**config.mk**
```make
export PLATFORM = asap7
export DESIGN_NAME = sweep_timer_flat
export DESIGN_NICKNAME = d
export VERILOG_FILES = /design/src/rtl/sweep_timer_pkg.sv /design/src/rtl/sweep_timer_if.sv /design/src/rtl/sweep_channel.sv /design/src/rtl/sweep_timer.sv /design/src/flat_wrapper.sv
export SDC_FILE = /design/constraint.sdc
export NUM_CORES = 1
export LEC_CHECK = 0
export ABC_AREA = 1
export BUFFER_PORTS_ARGS = -buffer_cell BUFx2_ASAP7_75t_R
export CAP_MARGIN = 10
export CORE_MARGIN = 1
export CORE_UTILIZATION = 60
export CORNER = TC
export CTS_CLUSTER_DIAMETER = 50
export DETAILED_ROUTE_END_ITERATION = 16
export PLACE_DENSITY_LB_ADDON = 0.25
export SLEW_MARGIN = 20
export SYNTH_ARGS = -nofsm -noshare
export SYNTH_HDL_FRONTEND = slang
export SYNTH_HIERARCHICAL = 1
export SYNTH_MINIMUM_KEEP_SIZE = 0
export SYNTH_SLANG_ARGS = --single-unit
```
**constraint.sdc**
```tcl
# times in ps, capacitances in fF
create_clock -name CLK -period 455 [get_ports CLK]
set_clock_uncertainty 20 [all_clocks]
set_input_delay 45.5 -clock CLK [delete_from_list [all_inputs] [get_ports CLK]]
set_output_delay 45.5 -clock CLK [all_outputs]
set_load 0.5 [all_outputs]
```
**src/rtl/sweep_timer_pkg.sv**
```systemverilog
// Shared types and helpers for the multi-axis sweep-duration timer.
// Channel state encoding, the default counter width and width helpers.
package sweep_timer_pkg;

   typedef enum logic [1:0] {
      IDLE   = 2'd0,
      RECORD = 2'd1,
      READY  = 2'd2,
      REPLAY = 2'd3
   } state_t;

   localparam int CNT_W_DEF = 22;

   // All-ones value of a w-bit counter; w is expected to stay below 64.
   function automatic logic [63:0] sat_max(input int w);
      return (64'd1 << w) - 64'd1;
   endfunction

   // Prescaler counter width; a single bit is kept even when PRESCALE is 1.
   function automatic int presc_w(input int p);
      return (p <= 1) ? 1 : $clog2(p);
   endfunction

endpackage

```
**src/rtl/sweep_timer_if.sv**
```systemverilog
// Bus between the tracker FSM (master) and the sweep timer (slave).
// All vectors carry one bit (or one CNT_W field) per axis.
interface sweep_timer_if
   import sweep_timer_pkg::*;
#(
   parameter int NUM_AXES = 2,
   parameter int CNT_W    = CNT_W_DEF
);
   logic [NUM_AXES-1:0]       CLR;
   logic [NUM_AXES-1:0]       REC;
   logic [NUM_AXES-1:0]       PLAY_START;
   logic [NUM_AXES-1:0]       HALF;
   logic [NUM_AXES-1:0]       PLAY_ACTIVE;
   logic [NUM_AXES-1:0]       PLAY_DONE;
   logic [NUM_AXES-1:0]       LEN_VALID;
   logic [NUM_AXES-1:0]       OVF;
   logic [NUM_AXES*CNT_W-1:0] SWEEP_LEN;

   modport master (
      output CLR, REC, PLAY_START, HALF,
      input  PLAY_ACTIVE, PLAY_DONE, LEN_VALID, OVF, SWEEP_LEN
   );

   modport slave (
      input  CLR, REC, PLAY_START, HALF,
      output PLAY_ACTIVE, PLAY_DONE, LEN_VALID, OVF, SWEEP_LEN
   );
endinterface

```
**src/rtl/sweep_channel.sv**
```systemverilog
// One axis: measures a sweep in prescaler ticks, then replays the stored
// length (or half of it) as a PLAY_ACTIVE window closed by a done pulse.
module sweep_channel
   import sweep_timer_pkg::*;
#(
   parameter int CNT_W = CNT_W_DEF
) (
   input  logic             CLK,
   input  logic             RST_N,
   input  logic             tick,
   input  logic             clr,
   input  logic             rec,
   input  logic             play_start,
   input  logic             half,
   output logic             play_active,
   output logic             play_done,
   output logic             len_valid,
   output logic             ovf,
   output logic [CNT_W-1:0] len
);

   localparam logic [CNT_W-1:0] LEN_MAX = CNT_W'(sat_max(CNT_W));
   localparam logic [CNT_W-1:0] ONE     = CNT_W'(1);

   state_t           state, state_n;
   logic [CNT_W-1:0] cnt, cnt_n, len_n, load;
   logic             act_n, done_n, vld_n, ovf_n;

   always_ff @(posedge CLK or negedge RST_N) begin
      if (!RST_N) begin
         state       <= IDLE;
         len         <= '0;
         cnt         <= '0;
         play_active <= 1'b0;
         play_done   <= 1'b0;
         len_valid   <= 1'b0;
         ovf         <= 1'b0;
      end else begin
         state       <= state_n;
         len         <= len_n;
         cnt         <= cnt_n;
         play_active <= act_n;
         play_done   <= done_n;
         len_valid   <= vld_n;
         ovf         <= ovf_n;
      end
   end

   always_comb begin
      state_n = state;
      len_n   = len;
      cnt_n   = cnt;
      act_n   = play_active;
      done_n  = 1'b0;
      vld_n   = len_valid;
      ovf_n   = ovf;
      load    = half ? (len >> 1) : len;

      if (clr) begin
         state_n = IDLE;
         len_n   = '0;
         cnt_n   = '0;
         act_n   = 1'b0;
         vld_n   = 1'b0;
         ovf_n   = 1'b0;
      end else begin
         case (state)
            IDLE: begin
               if (rec) begin
                  state_n = RECORD;
                  len_n   = CNT_W'(tick);
               end
            end
            RECORD: begin
               // The falling edge of REC closes the measurement without counting.
               if (!rec) begin
                  state_n = READY;
                  vld_n   = 1'b1;
               end else if (tick) begin
                  if (len == LEN_MAX) ovf_n = 1'b1;
                  else                len_n = len + ONE;
               end
            end
            READY: begin
               if (rec) begin
                  state_n = RECORD;
                  len_n   = CNT_W'(tick);
                  vld_n   = 1'b0;
               end else if (play_start) begin
                  // An empty replay still answers with a done pulse.
                  if (load != '0) begin
                     state_n = REPLAY;
                     cnt_n   = load;
                     act_n   = 1'b1;
                  end else begin
                     done_n  = 1'b1;
                  end
               end
            end
            REPLAY: begin
               if (tick) begin
                  if (cnt == ONE) begin
                     state_n = READY;
                     cnt_n   = '0;
                     act_n   = 1'b0;
                     done_n  = 1'b1;
                  end else begin
                     cnt_n   = cnt - ONE;
                  end
               end
            end
            default: state_n = IDLE;
         endcase
      end
   end

endmodule

```
**src/rtl/sweep_timer.sv**
```systemverilog
// Sweep-duration timer: a shared tick prescaler feeding NUM_AXES
// independent record/replay channels.
module sweep_timer
   import sweep_timer_pkg::*;
#(
   parameter int NUM_AXES = 2,
   parameter int CNT_W    = CNT_W_DEF,
   parameter int PRESCALE = 1
) (
   input  logic        CLK,
   input  logic        RST_N,
   sweep_timer_if.slave bus
);

   localparam int             PW   = presc_w(PRESCALE);
   localparam logic [PW-1:0]  PMAX = PW'(PRESCALE - 1);

   logic [PW-1:0]                  presc;
   logic                           tick;
   logic [NUM_AXES-1:0]            act, done, vld, ovf;
   logic [NUM_AXES-1:0][CNT_W-1:0] lens;

   // Free-running; only reset realigns it, channel clears do not.
   always_ff @(posedge CLK or negedge RST_N) begin
      if (!RST_N)             presc <= '0;
      else if (presc == PMAX) presc <= '0;
      else                    presc <= presc + PW'(1);
   end

   assign tick = (presc == PMAX);

   for (genvar i = 0; i < NUM_AXES; i++) begin : g_ch
      sweep_channel #(.CNT_W(CNT_W)) u_ch (
         .CLK         (CLK),
         .RST_N       (RST_N),
         .tick        (tick),
         .clr         (bus.CLR[i]),
         .rec         (bus.REC[i]),
         .play_start  (bus.PLAY_START[i]),
         .half        (bus.HALF[i]),
         .play_active (act[i]),
         .play_done   (done[i]),
         .len_valid   (vld[i]),
         .ovf         (ovf[i]),
         .len         (lens[i])
      );
   end

   assign bus.PLAY_ACTIVE = act;
   assign bus.PLAY_DONE   = done;
   assign bus.LEN_VALID   = vld;
   assign bus.OVF         = ovf;
   assign bus.SWEEP_LEN   = lens;

endmodule

```
**src/flat_wrapper.sv**
```systemverilog
// flat-port wrapper written by rule: the top's interface ports become plain ports
module sweep_timer_flat import sweep_timer_pkg::*;
#(
   parameter int NUM_AXES = 2,
   parameter int CNT_W    = CNT_W_DEF,
   parameter int PRESCALE = 1
)
  (CLK, RST_N, bus_CLR, bus_REC, bus_PLAY_START, bus_HALF, bus_PLAY_ACTIVE, bus_PLAY_DONE, bus_LEN_VALID, bus_OVF, bus_SWEEP_LEN);
  sweep_timer_if #(.NUM_AXES(NUM_AXES), .CNT_W(CNT_W)) bus_i ();
  input  logic CLK;
  input  logic RST_N;
  input wire logic [$bits(bus_i.CLR)-1:0] bus_CLR;
  input wire logic [$bits(bus_i.REC)-1:0] bus_REC;
  input wire logic [$bits(bus_i.PLAY_START)-1:0] bus_PLAY_START;
  input wire logic [$bits(bus_i.HALF)-1:0] bus_HALF;
  output wire logic [$bits(bus_i.PLAY_ACTIVE)-1:0] bus_PLAY_ACTIVE;
  output wire logic [$bits(bus_i.PLAY_DONE)-1:0] bus_PLAY_DONE;
  output wire logic [$bits(bus_i.LEN_VALID)-1:0] bus_LEN_VALID;
  output wire logic [$bits(bus_i.OVF)-1:0] bus_OVF;
  output wire logic [$bits(bus_i.SWEEP_LEN)-1:0] bus_SWEEP_LEN;
  assign bus_i.CLR = bus_CLR;
  assign bus_i.REC = bus_REC;
  assign bus_i.PLAY_START = bus_PLAY_START;
  assign bus_i.HALF = bus_HALF;
  assign bus_PLAY_ACTIVE = bus_i.PLAY_ACTIVE;
  assign bus_PLAY_DONE = bus_i.PLAY_DONE;
  assign bus_LEN_VALID = bus_i.LEN_VALID;
  assign bus_OVF = bus_i.OVF;
  assign bus_SWEEP_LEN = bus_i.SWEEP_LEN;
  sweep_timer #(.NUM_AXES(NUM_AXES), .CNT_W(CNT_W), .PRESCALE(PRESCALE)) u_core (.CLK(CLK), .RST_N(RST_N), .bus(bus_i));
endmodule
```
==> Word level (Yosys, flattened, before mapping) <==
Index checks and enable logic that the tools add are counted.
{ "classes": {"reduce_logical": 30, "n_eq_ne": 40, "n_mux": 93, "n_bitwise": 1, "add_sub_neg": 5} }
{ "ops": {"columns": ["operator", "count"], "rows": [
  ["two-way mux 22 bit", 24],
  ["case mux 22 bit (2 select lines)", 4],
  ["inequality test 3 bit, second input constant", 22],
  ["adder 22 x 1 -> 22 bit, second input constant", 2],
  ["equality test 22 x 1 -> 1 bit, second input constant", 2],
  ["equality test 22 bit, second input constant", 2],
  ["nonzero test 22 bit", 2],
  ["subtractor 22 x 1 -> 22 bit, second input constant", 2],
  ["two-way mux 1 bit", 41],
  ["two-way mux 2 bit", 16],
  ["AND reduction 6 bit", 4],
  ["AND reduction 5 bit", 4],
  ["nonzero test 3 bit", 6],
  ["inequality test 4 bit, second input constant", 4],
  ["case mux 2 bit (4 select lines)", 2],
  ["case mux 1 bit (2 select lines)", 6],
  ["nonzero test 2 bit", 6],
  ["equality test 2 bit, second input constant", 4],
  ["AND reduction 4 bit", 2],
  ["inequality test 3 x 1 -> 1 bit, second input constant", 2],
  ["AND reduction 3 bit", 2],
  ["equality test 2 x 1 -> 1 bit, second input constant", 2],
  ["zero test 2 bit", 2],
  ["inequality test 2 bit, second input constant", 2],
  ["other kinds (3)", 4]
]} }
{ "word_totals": {"regBits": 101, "elab_cells": 184, "out_inout_bits": 52, "inputBits": 10} }

==> Longest topological paths before layout <==
Gate-level depths: netlist of run 1.
{ "depth": {"word_depth": 7, "mapped_depth": 13, "mapped_depth_nobuf": 11} }

==> Hierarchy <==
The synthesis of run 1 kept the hierarchy.
{ "by_module_without_submodules": {"columns": ["module", "instances", "seq_area_each_um2", "cells_each", "area_each_um2"], "rows": [
  ["sweep_channel at u_core.g_ch[0].u_ch", 1, 18.954, 602, 74.271],
  ["sweep_channel at u_core.g_ch[1].u_ch", 1, 18.954, 542, 65.362],
  ["sweep_timer", 1, 0.000, 1, 0.044]
]} }

==> Worst setup path after synthesis of run 1 <==
No wires, ideal clock.
{ "synth_path": {"path_kind": "register to register", "startpoint": "register u_core.g_ch[0].u_ch.len[1]", "endpoint": "register u_core.g_ch[0].u_ch.len[17]", "n_path_buf": 0, "synth_period_minus_slack_ps": 380.0, "stages_incl_launch_ff": 10, "setup_ps": 27.5, "required_ps": 407.5, "setup_slack_ps": 75.0, "t_arrival_ps": 332.5, "path_cell_list": "DFFASRHQNx1 > NOR2x1 > AND3x1 > NAND2x2 > NOR2x2 > NAND2x2 > NOR3x1 > NOR2x1 > INVx2 > OAI21x1"} }
{ "synth_via": {"elab_chain_len": 6, "elab_cells_between_ends": 9, "cone_classes": "add/sub (1); eq/ne (2); mux (5); reduce/logical (1)"} }
{ "synth_rtl": {"columns": ["element", "line", "rtl"], "rows": [
  ["start: declaration", "sweep_channel.sv:19", "output logic [CNT_W-1:0] len"],
  ["start signal: assignment", "sweep_channel.sv:40", "len <= len_n;"],
  ["adder 22 x 1 -> 22 bit", "sweep_channel.sv:81", "else len_n = len + ONE;"],
  ["two-way mux 22 bit", "sweep_channel.sv:80", "if (len == LEN_MAX) ovf_n = 1'b1;"],
  ["two-way mux 22 bit", "sweep_channel.sv:79", "end else if (tick) begin"],
  ["two-way mux 22 bit", "sweep_channel.sv:76", "if (!rec) begin"],
  ["case mux 22 bit (2 select lines)", "sweep_channel.sv:67", "case (state)"],
  ["two-way mux 22 bit", "sweep_channel.sv:59", "if (clr) begin"]
]} }
Several ways; a longest one is shown, not always the timed one. The select of a mux whose other input is x is not followed.
A chain may end at the register's enable or synchronous reset.

==> Final worst setup path of run 1 <==
{ "layout_path": {"startpoint": "register u_core.g_ch[0].u_ch.len[1]", "endpoint": "register u_core.g_ch[0].u_ch.len[21]"} }
Same word-level chain as after synthesis.

==> results of run 1 <==
## kinds of logic (layout without fill, tap and decap cells)
kind of cell | count (synthesis) | in the layout | share of synthesized area (%)
AND/OR/NAND/NOR | 488 | 488 | 34.02
AO/OA/AOI/OAI | 322 | 322 | 26.51
buffers and inverters | 202 | 250 | 8.789
flip-flops | 100 | 100 | 27.14
XOR/XNOR | 30 | 30 | 3.445
other | 3 | 106 | 0.09395
## sequential cells by signal, indices dropped and copies added, names as in the netlist
name	count
u_core/g_ch.u_ch/play_done	2
u_core/g_ch.u_ch/ovf	2
u_core/g_ch.u_ch/len_valid	2
u_core/g_ch.u_ch/state	4
u_core/g_ch.u_ch/cnt	44
u_core/g_ch.u_ch/len	44
u_core/g_ch.u_ch/play_active	2
## power groups by stage
stage / combinational, W / clock [W] / sequential [W]
2_1_floorplan: 0.000536 / 0 / 0.000231
3_3_place_gp: 0.000574 / 0 / 0.000246
3_5_place_dp: 0.000578 / 0 / 0.000246
4_1_cts: 0.000581 / 0.000166 / 0.000240
5_1_grt: 0.000610 / 0.000173 / 0.000243
6_report: 0.000582 / 0.000166 / 0.000240
## synthesized netlist by cell type (all sizes together)
cell type / number / area, sq um
BUF: 55 / 5.409
AND5: 1 / 0.1166
OR4: 5 / 0.5103
OR2: 2 / 0.1750
AND3: 41 / 3.601
NOR3: 9 / 1.443
OAI22: 2 / 0.2916
OA21: 21 / 2.143
NAND3: 23 / 3.689
AND4: 13 / 1.327
AO32: 3 / 0.3499
NAND2: 221 / 20.91
INV: 147 / 6.867
AND2: 44 / 3.849
OR5: 1 / 0.1166
AO22: 7 / 0.9185
OAI21: 167 / 19.48
AOI221: 2 / 0.4082
AOI21: 34 / 3.966
OR3: 11 / 0.9623
AOI211: 18 / 3.149
OA211: 7 / 0.8165
AOI22: 2 / 0.2916
TIEHI: 3 / 0.1312
XOR2: 27 / 4.330
NOR2: 117 / 10.82
OA22: 1 / 0.1458
XNOR2: 3 / 0.4811
AO21: 58 / 5.074
DFFASRHQN: 100 / 37.91
## worst register-to-register path: cells and delay by family (launching register included)
family	cells	stage delay [ps]
compound gates	1	25
flops	1	90
buf+inv	1	16
simple gates	7	260
## stage by stage
stage	hold slack (ps)	power [W]	utilization, %
floorplan	4.337	0.0007674	-
global placement	37.15	0.0008195	64.50
detailed placement	37.54	0.0008238	64.50
CTS	2.397	0.0009872	65.55
global route	4.211	0.001027	65.55
finish	5.974	0.0009880	65.55
## worst paths after layout
| kind | to | depth (start not counted) | from |
|---|---|---|---|
| max in group asynchronous | u_core/g_ch[0].u_ch/cnt[0] | 4 | RST_N |
| max reg2reg | u_core/g_ch[0].u_ch/len[21] | 9 | u_core/g_ch[0].u_ch/len[1] |
| min reg2reg | u_core/g_ch[0].u_ch/play_active | 1 | u_core/g_ch[0].u_ch/play_active |
| max | u_core/g_ch[0].u_ch/len[21] | 9 | u_core/g_ch[0].u_ch/len[1] |
| min in group asynchronous | u_core/g_ch[1].u_ch/len[1] | 3 | RST_N |
| min | u_core/g_ch[1].u_ch/len[8] | 4 | bus_CLR[1] |
## metal layers
metal | vias to the layer above | track usage (%) | share of wire (%)
M7 | - | 0 | 0
M1 | 3914 | - | -
M2 | 5615 | 26.91 | 37
M6 | 0 | 0 | 0
M5 | 0 | 1.819 | 1.5
M4 | 42 | 1.810 | 7.6
M3 | 498 | 25.88 | 54
## repair_timing
item,CTS,global route
hold buffers,7,0
resized for setup,0,0
hold endpoints to repair,58,0
## layout make-up
cell class,count,area share (%)
Clock buffer,13,1.043
Clock inverter,3,0.2125
Inverter,147,4.550
Multi-Input combinational cell,840,59.21
Sequential cell,100,25.12
Tap cell,112,2.164
Tie cell,106,3.072
Timing Repair Buffer,87,4.628
==> flow_summary.yaml, run 1 <==
sta:
  relSlewSlack_pct: 50.79
  drv_slew: 0
  hold_violations: 0
  period_needed_ps: 416.7
  grt_setup_unrepaired: "false"
  clock.fmax_ghz: 2.400
  setup_slack_ps: 38.27
  period_share_pct: 91.59
  setup-violations-final: 0
  tns_ps: 0
  worstMarginPinSlew_ps: 157.5
drt:
  wl_m3_mm: 1.534
  first_pass_iters: 4
  drtIter0Drc: 174
  post_drt_wl_per_cell_um: 2.017
  drc: 0
  detailroute.via_count: 10070
  routed_wl_mm: 2.840
  wl_m2_mm: 1.046
  wl_m4_um: 216
  ant_nets: 0
  viasPerCell: 7.151
power:
  p_per_area_nw_per_um2: 6546
  intPower_w: 0.0004783
  p_clk_share_pct: 16.8
  switching_share_pct: 51.58
  irDropWorstVdd_v: 0.002559
  switching_power_w: 0.0005096
  pwr-share-seq_pct: 24.3
  p_comb_share_pct: 58.9
  cellLeakagePower_nw: 116.2
cells_and_area:
  regArea_sq_um: 37.91
  layout_commonest_cell: "NAND2x1"
  drive_above_1_share_pct: 20.83
  fin_cells: 1408
  antenna_cells: 0
  finalInstanceArea_sq_um: 150.9
  multi_input_area_sq_um: 89.36
  n_fill_cell: 1320
  final_cell_mix: "194 x NAND2x1, 167 x OAI21x1, 123 x INVx1"
  syn2layout_area_growth_pct: 8.049
  nets: 1301
critical_path:
  slowest_delay_ps: 90
  crit_required_ps: 497
  path_cells: "NOR2x1, AND3x1, NAND2x2, NOR2x2, NAND2x2, NOR2x1, INVx1, NAND3x1, OAI21x1"
  crit_slowest_cell: "DFFASRHQNx1"
  worst-path-max-fanout: 12
  cp_top_family: "simple AND/OR/NAND/NOR gates"
  cp-start-kind: "flip-flop"
  path_class: "reg2reg"
  crit_buf_inv: 1
  rrSetupSlack_ps: 38
  arrival_ps: 458
  endpoint_kind: "flip-flop"
die:
  rows: 56
  pin_count: 62
  initial_core_util_pct: 60.66
  dieHeight_um: 17.26
  die_w_um: 17.26
  dieArea_sq_um: 297.8
  core_sq_um: 230.2
cts:
  cts_tree: "done"
  post-cts-setup-buffers: 0
  root_buffer: "BUFx4"
  cts_buffers: 9
  clock_sinks: 100
  cts_buffer_depth: 2
  clock_latency_ps: 70
  path_clk_slew_ps: 31
  h-tree-depth: 3
place:
  placedCellCount: 1385
  portBuffers: 61
  gp_congestion: 0.5932
  dpl_cell_area_sq_um: 148.5
  place_ws_ps: 47.04
  hpwl_mm: 2.179
synthesis:
  ys_types: 40
  ys_warn_count: 35
  syn_area_sq_um: 139.7
  syn_inst: 1145
  synth-seq-area-share_pct: 27.14
  syn_area_per_cell_sq_um: 0.1220
  ys_ff_latch: 100
global_route:
  grt_max_degree: 48
  grt_pass1_vias: 9273
  overflow: 0
  grt_pass1_wl_mm: 4.612
  grtUsageTotal_pct: 11.68
worst_hold_path:
  hp-class: "in2reg"
flow_run:
  maxCapViolCount: 0
outcome:
  status: "completed"
No activity file was read; power rests on OpenSTA's default activity.
==> run 2, diff against run 1 <==
- CORE_ASPECT_RATIO: default -> 0.7
- CORE_MARGIN: 1 -> default
- SYNTH_HIERARCHICAL: 1 -> default
- SYNTH_MINIMUM_KEEP_SIZE: 0 -> default
==> flow_summary.yaml, run 2 <==
drt:
  first_pass_iters: 4
  detailroute.via_count: 9792
  ant_nets: 0
  drtIter0Drc: 234
  routed_wl_mm: 2.665
  drc: 0
  post_drt_wl_per_cell_um: 1.960
  viasPerCell: 7.200
sta:
  worstMarginPinSlew_ps: 172.9
  setup-violations-final: 0
  hold_violations: 0
  period_needed_ps: 425.1
  drv_slew: 0
  relSlewSlack_pct: 45.97
  tns_ps: 0
  clock.fmax_ghz: 2.352
  grt_setup_unrepaired: "false"
  holdWs_ps: 4.386
  period_share_pct: 93.43
synthesis:
  ys_types: 33
  ys_warn_count: 1
  syn_area_sq_um: 133.0
  synth-async-reset-ratio_pct: 100.0
  synth_area_leaders: "DFFASRHQNx1 28%, NAND2x1 18%, OAI21x1 12%"
  netlist.area_leader.share_pct: 28.50
  syn_area_per_cell_sq_um: 0.1190
  synth.most_common_cell: "NAND2x1"
  ys.flop_type: "DFFASRHQNx1"
  syn_inst: 1118
  synth-seq-area-share_pct: 28.50
  yosysTopAreaCell: "DFFASRHQNx1"
  ys_ff_latch: 100
  synth_common_cells: "276 x NAND2x1, 132 x OAI21x1, 127 x INVx1"
place:
  gp_congestion: 0.5760
  portBuffers: 61
  placedCellCount: 1335
  hpwl_mm: 2.039
power:
  irDropWorstVdd_v: 0.002642
  cellLeakagePower_nw: 105.8
  p_per_area_nw_per_um2: 6608
critical_path:
  worst-path-max-fanout: 44
  endpoint_kind: "flip-flop"
  slowest_delay_ps: 81
  cp_top_family: "simple AND/OR/NAND/NOR gates"
  rrSetupSlack_ps: 30
  path_cells: "NOR2x1, NAND2x2, NOR2x2, AND2x2, NAND2x2, NOR2x2, NAND2x1, AOI21x1, BUFx6f, NAND2x1, OAI21x1"
  crit_required_ps: 498
  path_class: "reg2reg"
  crit_slowest_cell: "DFFASRHQNx1"
  cp-start-kind: "flip-flop"
  crit_buf_inv: 1
  arrival_ps: 468
cts:
  path_clk_slew_ps: 30
  clock_sinks: 100
  root_buffer: "BUFx4"
  ctsResizeCount: 0
  h-tree-depth: 3
  clock_latency_ps: 72
  cts_buffers: 9
  cts_buffer_depth: 2
  post-cts-setup-buffers: 0
  cts_tree: "done"
cells_and_area:
  drive_above_1_share_pct: 18.74
  n_fill_cell: 1240
  antenna_cells: 0
  layout_commonest_cell: "NAND2x1"
  syn2layout_area_growth_pct: 8.156
  reg_top3: "u_core.g_ch.u_ch.cnt (44), u_core.g_ch.u_ch.len (44), u_core.g_ch.u_ch.state (4)"
  fin_cells: 1360
  nets: 1275
  final_cell_mix: "276 x NAND2x1, 132 x OAI21x1, 127 x INVx1"
die:
  dieArea_sq_um: 286.2
  die_w_um: 19.80
  rows: 45
  initial_core_util_pct: 61.62
  core_sq_um: 215.9
  pin_count: 62
  dieHeight_um: 14.46
global_route:
  grtUsageTotal_pct: 11.58
  grt_pass1_vias: 8643
  overflow: 0
  grt_pass1_wl_mm: 4.308
  grt_max_degree: 50
worst_hold_path:
  hp-class: "in2reg"
outcome:
  status: "completed"
flow_run:
  maxCapViolCount: 0
run 2: cell types whose count changed after synthesis, moves of 11 or more:
cell,before,now
AOI211x1,18,7
OAI21x1,167,132
OA21x2,21,35
NAND2x1,194,276
OR3x1,11,23
NAND2x2,27,11
AO21x1,58,42
run 2: area by class of cell:
| type | instances | area [sq um] | share of cell area, % |
|---|---|---|---|
| inverters | 143 | 6.488 | 4.510 |
| well taps | 90 | 2.624 | 1.824 |
| tie cells | 100 | 4.374 | 3.040 |
| multi-input cells | 822 | 83.62 | 58.12 |
| flip-flops and latches | 100 | 37.91 | 26.35 |
| clock inverters | 5 | 0.3937 | 0.2736 |
| repair buffers | 89 | 7.130 | 4.956 |
| clock buffers | 11 | 1.327 | 0.9223 |
run 2: power by group:
part	leakage [nW]	switching, W	internal, W	total (W)
Sequential	14.6	0.0000461	0.000213	0.000259
Combinational	89.0	0.000334	0.000205	0.000539
Clock	2.12	0.0000940	0.0000591	0.000153
Total	106	0.000474	0.000476	0.000951
run 2: repair_timing:
action,in CTS,in global routing
hold buffers,9,0
endpoints found under the hold margin,61,0
endpoints found under the setup margin,0,0
run 2: final timing paths:
check / from / depth (start not counted) / end
max: u_core.g_ch[1].u_ch.len[1] / 11 / u_core.g_ch[1].u_ch.len[21]
min: bus_REC[1] / 5 / u_core.g_ch[1].u_ch.play_done
max reg2reg: u_core.g_ch[1].u_ch.len[1] / 11 / u_core.g_ch[1].u_ch.len[21]
min reg2reg: u_core.g_ch[0].u_ch.cnt[3] / 1 / u_core.g_ch[0].u_ch.cnt[3]
max in group asynchronous: RST_N / 4 / u_core.g_ch[1].u_ch.cnt[6]
min in group asynchronous: RST_N / 3 / u_core.g_ch[0].u_ch.len[17]
run 2: cell families (layout without fill, tap and decap cells):
logic type | Yosys count | after routing | share of synthesized area (%)
DFF | 100 | 100 | 28.50
buffers and inverters | 195 | 248 | 8.605
xor gates and xnor gates | 24 | 24 | 2.894
other | 1 | 100 | 0.03288
and+or+nand+nor | 536 | 536 | 37.65
AOI/OAI and AO/OA | 262 | 262 | 22.32
run 2: layer usage:
layer	track usage [%]	wire length, um	vias to the layer above
M7	0	0	-
M6	0	0	0
M5	1.784	42	2
M4	3.930	384	56
M3	19.45	1134	652
M2	31.98	1103	5322
M1	-	-	3760
run 2: per-stage QoR:
step	setup slack, ps	utilization [%]	power [W]	cell area [sq um]
3_3_place_gp	51.89	65.55	0.0007931	141.5
2_1_floorplan	94.42	-	0.0007491	137.3
4_1_cts	56.55	66.65	0.0009494	143.9
3_5_place_dp	47.23	65.55	0.0007980	141.5
5_1_grt	32.10	66.65	0.0009889	143.9
6_report	29.90	66.65	0.0009507	143.9
run 2: worst min-delay path, delay by kind of cell:
| kind | cells | cell delay (ps) |
|---|---|---|
| buf+inv | 2 | 28 |
| compound gates | 1 | 9 |
| simple gates | 2 | 30 |
==> run 3, diff against run 2 <==
--- a/config.mk
+++ b/config.mk
@@ -15,3 +15,3 @@
 export DETAILED_ROUTE_END_ITERATION = 16
-export PLACE_DENSITY_LB_ADDON = 0.25
+export PLACE_DENSITY_LB_ADDON = 0.1
 export SLEW_MARGIN = 20
==> constraint.sdc (replaced) <==
# times in ps, capacitances in fF
create_clock -name CLK -period 455 [get_ports CLK]
set_clock_uncertainty 20 [all_clocks]
set_input_delay 22.75 -clock CLK [delete_from_list [all_inputs] [get_ports CLK]]
set_output_delay 22.75 -clock CLK [all_outputs]
set_load 0.5 [all_outputs]
==> flow_summary.yaml, run 3 (synthesis gave the netlist of run 2 again) <==
power:
  p_clk_share_pct: 15.9
  switching_power_w: 0.0004774
  cellLeakagePower_nw: 107.9
  switching_share_pct: 49.95
  p_per_area_nw_per_um2: 6567
  intPower_w: 0.0004783
  pwr-share-seq_pct: 27.0
  p_comb_share_pct: 57.0
  irDropWorstVdd_v: 0.002893
place:
  portBuffers: 61
  place_ws_ps: 61.77
  hpwl_mm: 2.063
  gp_congestion: 0.5794
sta:
  worstMarginPinSlew_ps: 157.4
  relSlewSlack_pct: 50.81
  drv_slew: 0
  clock.fmax_ghz: 2.438
  period_needed_ps: 410.1
  tns_ps: 0
  grt_setup_unrepaired: "false"
  setup_slack_ps: 44.88
  hold_violations: 0
  setup-violations-final: 0
  period_share_pct: 90.14
outcome:
  status: "completed"
critical_path:
  slowest_delay_ps: 82
  timing.rr.end: "u_core.g_ch[1].u_ch.len[12]"
  endpoint_kind: "flip-flop"
  arrival_ps: 454
  path_class: "reg2reg"
  cp-start-kind: "flip-flop"
  worst-path-max-fanout: 44
  path_cells: "NOR2x1, NAND2x2, NOR2x2, AND2x2, NAND2x2, NOR2x2, NAND2x1, AOI21x1, BUFx6f, NAND2x1, OAI21x1"
  rrSetupSlack_ps: 45
  cp-endpoint: "u_core.g_ch[1].u_ch.len[12]"
  crit_required_ps: 499
  crit_start: "u_core.g_ch[1].u_ch.len[1]"
  reg2reg_depth: 11
  r2r_start: "u_core.g_ch[1].u_ch.len[1]"
  crit_slowest_cell: "DFFASRHQNx1"
cts:
  cts_tree: "done"
  root_buffer: "BUFx4"
  clock_sinks: 100
  cts_buffer_depth: 2
  ctsResizeCount: 0
  post-cts-setup-buffers: 0
  cts_buffers: 9
  h-tree-depth: 3
  path_clk_slew_ps: 33
  clock_latency_ps: 71
global_route:
  overflow: 0
  grt_pass1_wl_mm: 4.325
  grt_pass1_vias: 8684
  grt_max_degree: 53
  grtUsageTotal_pct: 11.78
drt:
  ant_nets: 0
  drc: 0
  routed_wl_mm: 2.732
  first_pass_iters: 4
  post_drt_wl_per_cell_um: 1.980
  drtIter0Drc: 173
  detailroute.via_count: 9990
  viasPerCell: 7.239
cells_and_area:
  final_cell_mix: "276 x NAND2x1, 132 x OAI21x1, 127 x INVx1"
  antenna_cells: 0
  syn2layout_area_growth_pct: 9.416
  drive_above_1_share_pct: 20.00
  n_fill_cell: 1270
  reg_top3: "u_core.g_ch.u_ch.cnt (44), u_core.g_ch.u_ch.len (44), u_core.g_ch.u_ch.state (4)"
  layout_commonest_cell: "NAND2x1"
  nets: 1295
die:
  pin_count: 62
  rows: 45
  core_sq_um: 215.9
  initial_core_util_pct: 61.62
  dieHeight_um: 14.46
  die_w_um: 19.80
  dieArea_sq_um: 286.2
worst_hold_path:
  hp-class: "in2reg"
flow_run:
  maxCapViolCount: 0
[run 3: cell count changes in the layout (fill, tap and decap cells not counted)]
cell     change
BUFx2       +16
BUFx3        +5
BUFx6f       -3
BUFx12f      +2
BUFx10       -1
BUFx8        +1
INVx3        -1
INVx4        +1
[run 3: worst min-delay path by stage]
stage	startpoint	end	slack, ps	cells after the start
2_1_floorplan	RST_N	u_core.g_ch[0].u_ch.cnt[0]	-18	0
3_3_place_gp	RST_N	u_core.g_ch[0].u_ch.len[12]	30	1
3_5_place_dp	RST_N	u_core.g_ch[0].u_ch.len[13]	29	1
4_1_cts	bus_REC[1]	u_core.g_ch[1].u_ch.state[1]	0.3	6
5_1_grt	bus_REC[0]	u_core.g_ch[0].u_ch.ovf	0.6	5
6_report	bus_REC[1]	u_core.g_ch[1].u_ch.state[1]	3	6
[run 3: layout make-up]
cell class / instances / area, sq um / share of cell area, %
repair buffers: 109 / 8.821 / 6.061
clock buffers: 11 / 1.298 / 0.8916
well taps: 90 / 2.624 / 1.803
flip-flops and latches: 100 / 37.91 / 26.05
clock inverters: 5 / 0.4082 / 0.2805
tie cells: 100 / 4.374 / 3.005
multi-input cells: 822 / 83.62 / 57.45
inverters: 143 / 6.488 / 4.458
[run 3: critical path, delay by kind of cell (launching register included)]
| family | cells | cell delay, ps |
|---|---|---|
| AND/OR/NAND/NOR | 8 | 211 |
| flip-flops | 1 | 82 |
| buffers and inverters | 1 | 39 |
| AO/OA/AOI/OAI | 2 | 28 |
[run 3: through the flow]
| step | std cells | area [sq um] | power (W) | util, % | hold slack, ps |
|---|---|---|---|---|---|
| global placement | 1337 | 141.5 | 0.0007955 | 65.55 | 29.99 |
| detailed placement | 1337 | 141.5 | 0.0007990 | 65.55 | 29.02 |
| global route | 1380 | 145.5 | 0.0009895 | 67.42 | 0.6490 |
| floorplan | 1217 | 137.3 | 0.0007491 | - | -18.41 |
| finish | 1380 | 145.5 | 0.0009558 | 67.42 | 3.033 |
| CTS | 1377 | 144.9 | 0.0009508 | 67.15 | 0.3053 |
[run 3: timing repair]
action                                  4_1_cts  5_1_grt
endpoints found under the hold margin        80       10
endpoints found under the setup margin        0        0
hold buffers                                 24        1
[run 3: routing by layer]
metal | GRT usage [%] | vias up | wire [um]
M4 | 3.847 | 63 | 366
M7 | 0 | - | 0
M6 | 0 | 0 | 0
M3 | 19.67 | 629 | 1141
M5 | 1.914 | 0 | 43
M1 | - | 3800 | -
M2 | 32.76 | 5498 | 1181
[run 3: power by group through the flow]
stage / clock network, W / registers, W / logic, W
detailed placement: 0 / 0.000264 / 0.000535
global placement: 0 / 0.000263 / 0.000532
CTS: 0.000153 / 0.000258 / 0.000541
floorplan: 0 / 0.000253 / 0.000496
global route: 0.000159 / 0.000261 / 0.000570
finish: 0.000152 / 0.000258 / 0.000545
